==> src/rtl/fetch_sequencer.sv <==
// Instruction-fetch sequencer: owns the PC, drives the combinational instruction
// memory and buffers {pc, word} pairs in a small queue drained over valid/ready.
// Optional build macro FETCH_PERF_EN adds saturating fetch/stall counter ports.
module fetch_sequencer #(
  parameter logic [31:0] RESET_PC = 32'h0000_0000,
  parameter logic [31:0] LAST_PC  = 32'h0000_0014,
  parameter int unsigned QDEPTH   = 2
) (
  input  logic        clk,
  input  logic        rst_n,
  input  logic        start,
  output logic [31:0] imem_addr,
  input  logic [31:0] imem_rdata,
  input  logic        redirect_valid,
  input  logic [31:0] redirect_pc,
  output logic        out_valid,
  input  logic        out_ready,
  output logic [31:0] out_instr,
  output logic [31:0] out_pc,
  output logic        halted,
  output logic        misalign
`ifdef FETCH_PERF_EN
  ,
  output logic [31:0] fetch_cnt,
  output logic [31:0] stall_cnt
`endif
);

  // QDEPTH is 2 or 4, so pointers wrap naturally at a power of two.
  localparam int unsigned PtrW = (QDEPTH > 2) ? 2 : 1;
  localparam logic [PtrW:0] QFull = (PtrW + 1)'(QDEPTH);

  typedef enum logic [1:0] {
    StIdle,
    StRun,
    StHalt
  } state_e;

  state_e            r_state;
  state_e            w_state_d;
  logic [31:0]       r_pc;
  logic [31:0]       w_pc_d;
  logic [31:0]       r_q_instr [QDEPTH];
  logic [31:0]       r_q_pc    [QDEPTH];
  logic [PtrW-1:0]   r_rd_ptr;
  logic [PtrW-1:0]   r_wr_ptr;
  logic [PtrW:0]     r_count;
  logic [31:0]       r_hold_instr;
  logic [31:0]       r_hold_pc;
  logic              r_misalign;
  logic              w_push;
  logic              w_pop;

  // Redirect outranks both queue operations; a pop coinciding with it is dropped.
  always_comb begin
    w_pop  = out_valid & out_ready & ~redirect_valid;
    w_push = (r_state == StRun) & ~redirect_valid & ((r_count != QFull) | w_pop);
  end

  // Next-state and next-PC selection.
  always_comb begin
    w_state_d = r_state;
    w_pc_d    = r_pc;
    unique case (r_state)
      StIdle:  if (start) w_state_d = StRun;
      StRun:   if (w_push && (r_pc == LAST_PC)) w_state_d = StHalt;
      StHalt:  w_state_d = StHalt;
      default: w_state_d = StIdle;
    endcase
    if (redirect_valid) begin
      w_pc_d = {redirect_pc[31:2], 2'b00};
      // A redirect revives a halted run but never starts an idle one.
      if (r_state == StHalt) w_state_d = StRun;
      else if (r_state == StIdle) w_state_d = StIdle;
    end else if (w_push && (r_pc != LAST_PC)) begin
      w_pc_d = r_pc + 32'd4;
    end
  end

  // State, PC and misalign pulse registers.
  always_ff @(posedge clk or negedge rst_n) begin
    if (!rst_n) begin
      r_state    <= StIdle;
      r_pc       <= RESET_PC;
      r_misalign <= 1'b0;
    end else begin
      r_state    <= w_state_d;
      r_pc       <= w_pc_d;
      r_misalign <= redirect_valid & (redirect_pc[1:0] != 2'b00);
    end
  end

  // Fetch queue storage, pointers and occupancy.
  always_ff @(posedge clk or negedge rst_n) begin
    if (!rst_n) begin
      for (int i = 0; i < int'(QDEPTH); i++) begin
        r_q_instr[i] <= 32'h0;
        r_q_pc[i]    <= 32'h0;
      end
      r_rd_ptr <= '0;
      r_wr_ptr <= '0;
      r_count  <= '0;
    end else if (redirect_valid) begin
      r_rd_ptr <= '0;
      r_wr_ptr <= '0;
      r_count  <= '0;
    end else begin
      if (w_push) begin
        r_q_instr[r_wr_ptr] <= imem_rdata;
        r_q_pc[r_wr_ptr]    <= r_pc;
        r_wr_ptr            <= r_wr_ptr + PtrW'(1);
      end
      if (w_pop) r_rd_ptr <= r_rd_ptr + PtrW'(1);
      if (w_push && !w_pop) r_count <= r_count + (PtrW + 1)'(1);
      else if (!w_push && w_pop) r_count <= r_count - (PtrW + 1)'(1);
    end
  end

  // Remember the last presented head so outputs hold while the queue is empty.
  always_ff @(posedge clk or negedge rst_n) begin
    if (!rst_n) begin
      r_hold_instr <= 32'h0;
      r_hold_pc    <= 32'h0;
    end else if (out_valid) begin
      r_hold_instr <= r_q_instr[r_rd_ptr];
      r_hold_pc    <= r_q_pc[r_rd_ptr];
    end
  end

  // Output drive.
  always_comb begin
    imem_addr = r_pc;
    out_valid = (r_count != '0);
    out_instr = out_valid ? r_q_instr[r_rd_ptr] : r_hold_instr;
    out_pc    = out_valid ? r_q_pc[r_rd_ptr] : r_hold_pc;
    halted    = (r_state == StHalt);
    misalign  = r_misalign;
  end

`ifdef FETCH_PERF_EN
  logic [31:0] r_fetch_cnt;
  logic [31:0] r_stall_cnt;

  // Saturating performance counters.
  always_ff @(posedge clk or negedge rst_n) begin
    if (!rst_n) begin
      r_fetch_cnt <= 32'h0;
      r_stall_cnt <= 32'h0;
    end else begin
      if (w_push && (r_fetch_cnt != 32'hFFFF_FFFF)) r_fetch_cnt <= r_fetch_cnt + 32'd1;
      if ((r_state == StRun) && !w_push && !redirect_valid &&
          (r_stall_cnt != 32'hFFFF_FFFF)) begin
        r_stall_cnt <= r_stall_cnt + 32'd1;
      end
    end
  end

  // Counter outputs.
  always_comb begin
    fetch_cnt = r_fetch_cnt;
    stall_cnt = r_stall_cnt;
  end
`endif

endmodule

==> config.mk <==
export PLATFORM = ihp-sg13g2
export DESIGN_NAME = fetch_sequencer
export DESIGN_NICKNAME = d
export VERILOG_FILES = /design/src/rtl/fetch_sequencer.sv
export SDC_FILE = /design/constraint.sdc
export NUM_CORES = 1
export LEC_CHECK = 0
export ABC_AREA = 1
export BUFFER_PORTS_ARGS = -buffer_cell sg13g2_buf_2
export CAP_MARGIN = 0
export CORE_MARGIN = 20
export CORE_UTILIZATION = 45
export CTS_CLUSTER_SIZE = 5
export DETAILED_ROUTE_END_ITERATION = 10
export GPL_TIMING_DRIVEN = 0
export HOLD_SLACK_MARGIN = 0.1
export MAX_ROUTING_LAYER = Metal4
export PLACE_DENSITY_LB_ADDON = 0.25
export SLEW_MARGIN = 20
export SYNTH_ARGS = -nofsm -noshare
export SYNTH_HDL_FRONTEND = slang
export SYNTH_SLANG_ARGS = --single-unit
export TNS_END_PERCENT = 10
==> constraint.sdc <==
create_clock -name clk -period 1.8 [get_ports clk]
set_clock_uncertainty 0.1 [all_clocks]
set_input_delay 0.36 -clock clk [delete_from_list [all_inputs] [get_ports clk]]
set_output_delay 0.36 -clock clk [all_outputs]
set_load 0.005 [all_outputs]
Word-level counts from Yosys, hierarchy flattened
Cells that the tools add are included.
{"block": "op_classes", "add_sub_neg": 5, "order_cmp": 3, "eq_ne": 5, "mux": 27, "bitwise_logic": 9, "reduce_logical": 15}
{"op": "2-to-1 mux 32 bit", "n": 11}
{"op": "bitwise mux 64 bit", "n": 2}
{"op": "adder 32 x 3 -> 32 bit, second input constant", "n": 1}
{"op": "demux 32 bit (select 1 bit)", "n": 1}
{"op": "== test 32 x 5 -> 1 bit, second input constant", "n": 1}
{"op": "inequality test 32 x 5 -> 1 bit, second input constant", "n": 1}
{"op": "2-to-1 mux 2 bit", "n": 8}
{"op": "nonzero test 2 bit", "n": 5}
{"op": "one-hot mux 2 bit (3 select lines)", "n": 1}
{"op": "AND 1 bit", "n": 5}
{"op": "logical AND 1 bit", "n": 5}
{"op": "greater-or-equal comparator 2 bit, second input constant", "n": 2}
{"op": "2-to-1 mux 1 bit", "n": 4}
{"op": "inverter 1 -> 2 bit", "n": 2}
{"op": "nonzero test 3 bit", "n": 1}
{"op": "adder 1 bit, second input constant", "n": 2}
{"op": "adder 2 x 1 -> 2 bit, second input constant", "n": 1}
{"op": "== test 2 x 1 -> 1 bit, second input constant", "n": 1}
{"op": "== test 2 bit, second input constant", "n": 1}
{"op": "zero test 1 bit", "n": 2}
{"op": "zero test 2 bit", "n": 1}
{"op": "less-than comparator 2 x 1 -> 1 bit, second input constant", "n": 1}
{"op": "inequality test 2 bit, second input constant", "n": 1}
{"op": "AND reduction 2 bit", "n": 1}
{"op": "other kinds (3)", "n": 3}
{"block": "totals", "reg_bits": 231, "output_inout_bits": 99, "elab_cells": 76}

Logic depth before layout (Yosys ltp)
{"block": "depth", "ltp_word": 11, "ltp_mapped": 12, "mapped_depth_nobuf": 12}

Least setup slack after synthesis
No wires, ideal clock.
{"block": "synth_path", "path_kind": "reg-to-reg", "startpoint": "register r_pc[3], in the netlist imem_addr[3]", "endpoint": "register r_pc[31], in the netlist imem_addr[31]", "arrival_time_ps": 1658, "required_time_ps": 1581, "slack_ps": -77, "path_stages_with_launch": 13, "path_buffers": 0, "synth_period_minus_slack_ps": 1877, "cell_sequence": "dfrbpq_1 -> nand2_2 -> nor3_2 -> nand4_1 -> nor3_2 -> nand4_1 -> nor3_2 -> nand3_1 -> nor3_2 -> nand2_1 -> nand2_1 -> nand3_1 -> nand2_1"}
{"block": "synth_via", "elab_chain_len": 3, "elab_cells_between_ends": 6, "classes_between": "add/sub: 1; eq/ne: 1; mux: 2; reduce/logical: 2"}
{"item": "from (decl)", "line_no": "41", "source": "logic [31:0] r_pc;"}
{"item": "from (signal assigned)", "line_no": "88", "source": "r_pc <= w_pc_d;"}
{"item": "adder 32 x 3 -> 32 bit / inequality test 32 x 5 -> 1 bit (equally long branches)", "line_no": "76, 75"}
{"item": "2-to-1 mux 32 bit / logical AND 1 bit (equally long branches)", "line_no": "75", "source": "end else if (w_push && (r_pc != LAST_PC)) begin"}
{"item": "2-to-1 mux 32 bit / nonzero test 2 bit (equally long branches)"}
Parallel ways exist; a longest one is shown, timed or not. The select of a mux whose other input is x is not followed.
A chain may end at the register's enable or synchronous reset.

Worst setup path in the final report
Same ends and word-level chain as after synthesis.

==> results.toml <==
[outcome]
outcome = "finished with violations"
violations = "setup timing"

[synthesis]
avgSynthCellArea_sq_um = 16.7
synth_simple_gate_area_share_pct = 13.8
syn_area_sq_um = 17900
synth_xor_area_share_pct = 0.488
ys_top_cells_by_area = "dfrbpq_1 62%, nand2_1 9.6%, o21ai_1 7.3%"
ys_warn_count = 1
muxShareOfSynthArea_pct = 0
synthCells = 1071
ys.flop_type = "dfrbpq_1"
synth_comb_area_leader = "compound AO/OA/AOI/OAI gates"
synth_top_area_cell = "dfrbpq_1"
synth.distinct_cells = 23
synth_top_area_share_pct = 61.7
ys_seq_area_share_pct = 61.7
synth_seq_cells = 225
synth_compound_area_share_pct = 16.8

[route]
vias = 8897
avgRoutedWirePerCell_um = 30.9
wl_um = 44500
wl_metal2_um = 22900
wl_metal3_um = 20300
vias_per_cell = 6.18
dr.pass1.iters = 5
drt_iter0_drc = 452
routed-wl-metal4_um = 1330
drcViolationCount = 0
postRouteAntennaNets = 0

[placed_design]
port_buffers = 165
place.detailed.hpwl_um = 32600
place_inst = 1338
gp_congestion = 0.690
pre_cts_ws_ps = -565

[worst_setup_path]
crit_start = "imem_addr[3]"
cp.arrival_ps = 2060
critPathCaptureType = "flop"
worstReg2RegStart = "imem_addr[3]"
crit_chain = "nand2_2 -> nor3_2 -> nand4_1 -> buf_2 -> nor3_2 -> nand4_1 -> buf_2 -> nor3_2 -> nand3_1 -> buf_4 -> nor3_2 -> nand2_1 -> nand2_1 -> nand3_1 -> nand2_1"
worst_path_largest_cell_delay_ps = 190
crit_fanout = 4
cp-start-kind = "flop"
cp.required_ps = 1900
crit_slowest_cell = "dfrbpq_2"
path_common_cell = "nor3_2"
critical_path_class = "flop to flop"

[grt]
grt_max_degree = 9
globalRouteTotalUtil_pct = 13.9
antenna_found_initial = 0
grt_pass1_wl_um = 67000
gr-total-overflow = 0
first_global_vias = 9396

[pwr]
peakVddDrop_uv = 31700
leakage_nw = 1100
power.total_mw = 21.6
p_per_area_nw_per_um2 = 914

[timing]
hold_ws_ps = 129
drv_fanout = 0
fmax_ghz = 0.510
finalHoldViolCount = 0
slew_headroom_pct = 89.6
finalSetupViolations = 14
period_needed_ps = 1960
timing.final.crit_share_pct = 109
rsz0062_at_grt = "yes"
worst_pin_slew_ps = 262
slew_violations = 0
setup_ws_ps = -159

[floorplan]
tapCellCount = 0
io_pins = 168
die-area_sq_um = 57200
num_rows = 51
die_y_um = 239
initial_core_util_pct = 46.6
core-area_sq_um = 38300
fp.dieW_um = 239

[cts]
root_buffer = "buf_8"
cts.path.max_buffers = 3
clock_latency_ps = 320
clk_pin_slew_worst_paths_ps = 20
cts-buffers-inserted = 54
cts_tree = "done"
cts_sinks = 225
htreeDepth = 3

[finish]
fin_nets = 1507
area_delta_synth_final_pct = 32.6
final_cell_count_no_fill = 1439
diodes = 0
drive_above_1_share_pct = 23.0

[min_path]
min_path_type = "primary input to flop"
worstHoldStart = "redirect_pc[0]"

[job]
drv_cap = 0
[synthesized netlist by cell type (5+ instances only)]
cell	number
nand2b_1	5
nor2_1	32
a221oi_1	8
inv_1	141
xnor2_1	6
nor3_1	7
nand3_1	23
a22oi_1	79
a21oi_1	77
nand2_1	235
nor4_1	6
o21ai_1	143
dfrbpq_1	225
buf_1	67
[path summary, 6_finish.rpt]
path                            slack, ps  depth (start not counted)                to
worst max-delay path                 -160                         15     imem_addr[31]
worst min-delay path                  130                          3          misalign
worst max register to register       -160                         15     imem_addr[31]
worst min register to register        170                          1      r_hold_pc[0]
max in group asynchronous             330                          6  r_hold_instr[10]
min in group asynchronous             470                          3        r_q_pc[40]
[flip-flops by register name (all words and copies together), names as in the netlist]
| name | count |
|---|---|
| r_hold_pc | 32 |
| r_hold_instr | 32 |
| r_state | 2 |
| r_wr_ptr | 1 |
| misalign | 1 |
| r_rd_ptr | 1 |
| r_q_instr | 64 |
| r_count | 2 |
| imem_addr | 30 |
| r_q_pc | 60 |
[layout by cell type (no fill, tap or decap), types with 27 or more instances in the layout]
cell      synthesis  routed
buf_1            67     140
a22oi_1          79      79
dfrbpq_1        225     217
a21oi_1          77      76
buf_8             0      27
buf_16            0      55
o21ai_1         143     143
inv_1           141     137
nand2_1         235     228
buf_2             0     193
[per-layer routing]
| metal | part of all wire (%) | GRT usage [%] |
|---|---|---|
| Metal2 | 51 | 24.2 |
| Metal4 | 3.0 | 0 |
| Metal5 | 0 | - |
| Metal3 | 46 | 16.7 |
[power by group]
part	internal [mW]	switching (mW)	total, mW
clock	4.21	1.75	5.96
combinational	2.38	2.85	5.23
sequential	9.79	0.656	10.4
total	16.4	5.26	21.6
[worst max-delay path, delay by kind of cell, from the launching register on]
kind,cells,cell delay [ps]
flip-flops,1,190
buffers and inverters,3,330
AND/OR/NAND/NOR,12,1210
[cell type report]
type	instances	area, sq um
Clock buffer	57	2390
Inverter	143	797
Timing Repair Buffer	314	3170
Buffer	64	631
Sequential cell	225	11000
Fill cell	1938	14600
Multi-Input combinational cell	634	5640
Tie cell	2	14.5
[repair_timing]
item | 4_1_cts | 5_1_grt
hold endpoints to repair | 1 | 2
setup buffers | 27 | 32
hold buffers | 1 | 2
gates resized for setup | 102 | 65
pin swaps | 16 | 42
endpoints found under the setup margin | 216 | 191
[per-stage QoR]
step | util [%] | cell area [sq um] | TNS (ps)
final | 61.8 | 23700 | -1340
after global routing | 61.8 | 23700 | -3900
after CTS | 60.4 | 23100 | -1700
after detailed placement | 52.4 | 20100 | -73100
after global placement | 50.5 | 19400 | -400390
after floorplan | - | 17900 | -242
[cell families (layout without fill, tap and decap cells)]
kind of cell | after synthesis | after routing
and+or+nand+nor | 319 | 319
AOI/OAI and AO/OA | 309 | 309
DFF | 225 | 225
buffers and inverters | 211 | 578
xor gates and xnor gates | 6 | 6
other | 1 | 2
Note: power is estimated with default switching activity, not from simulation.
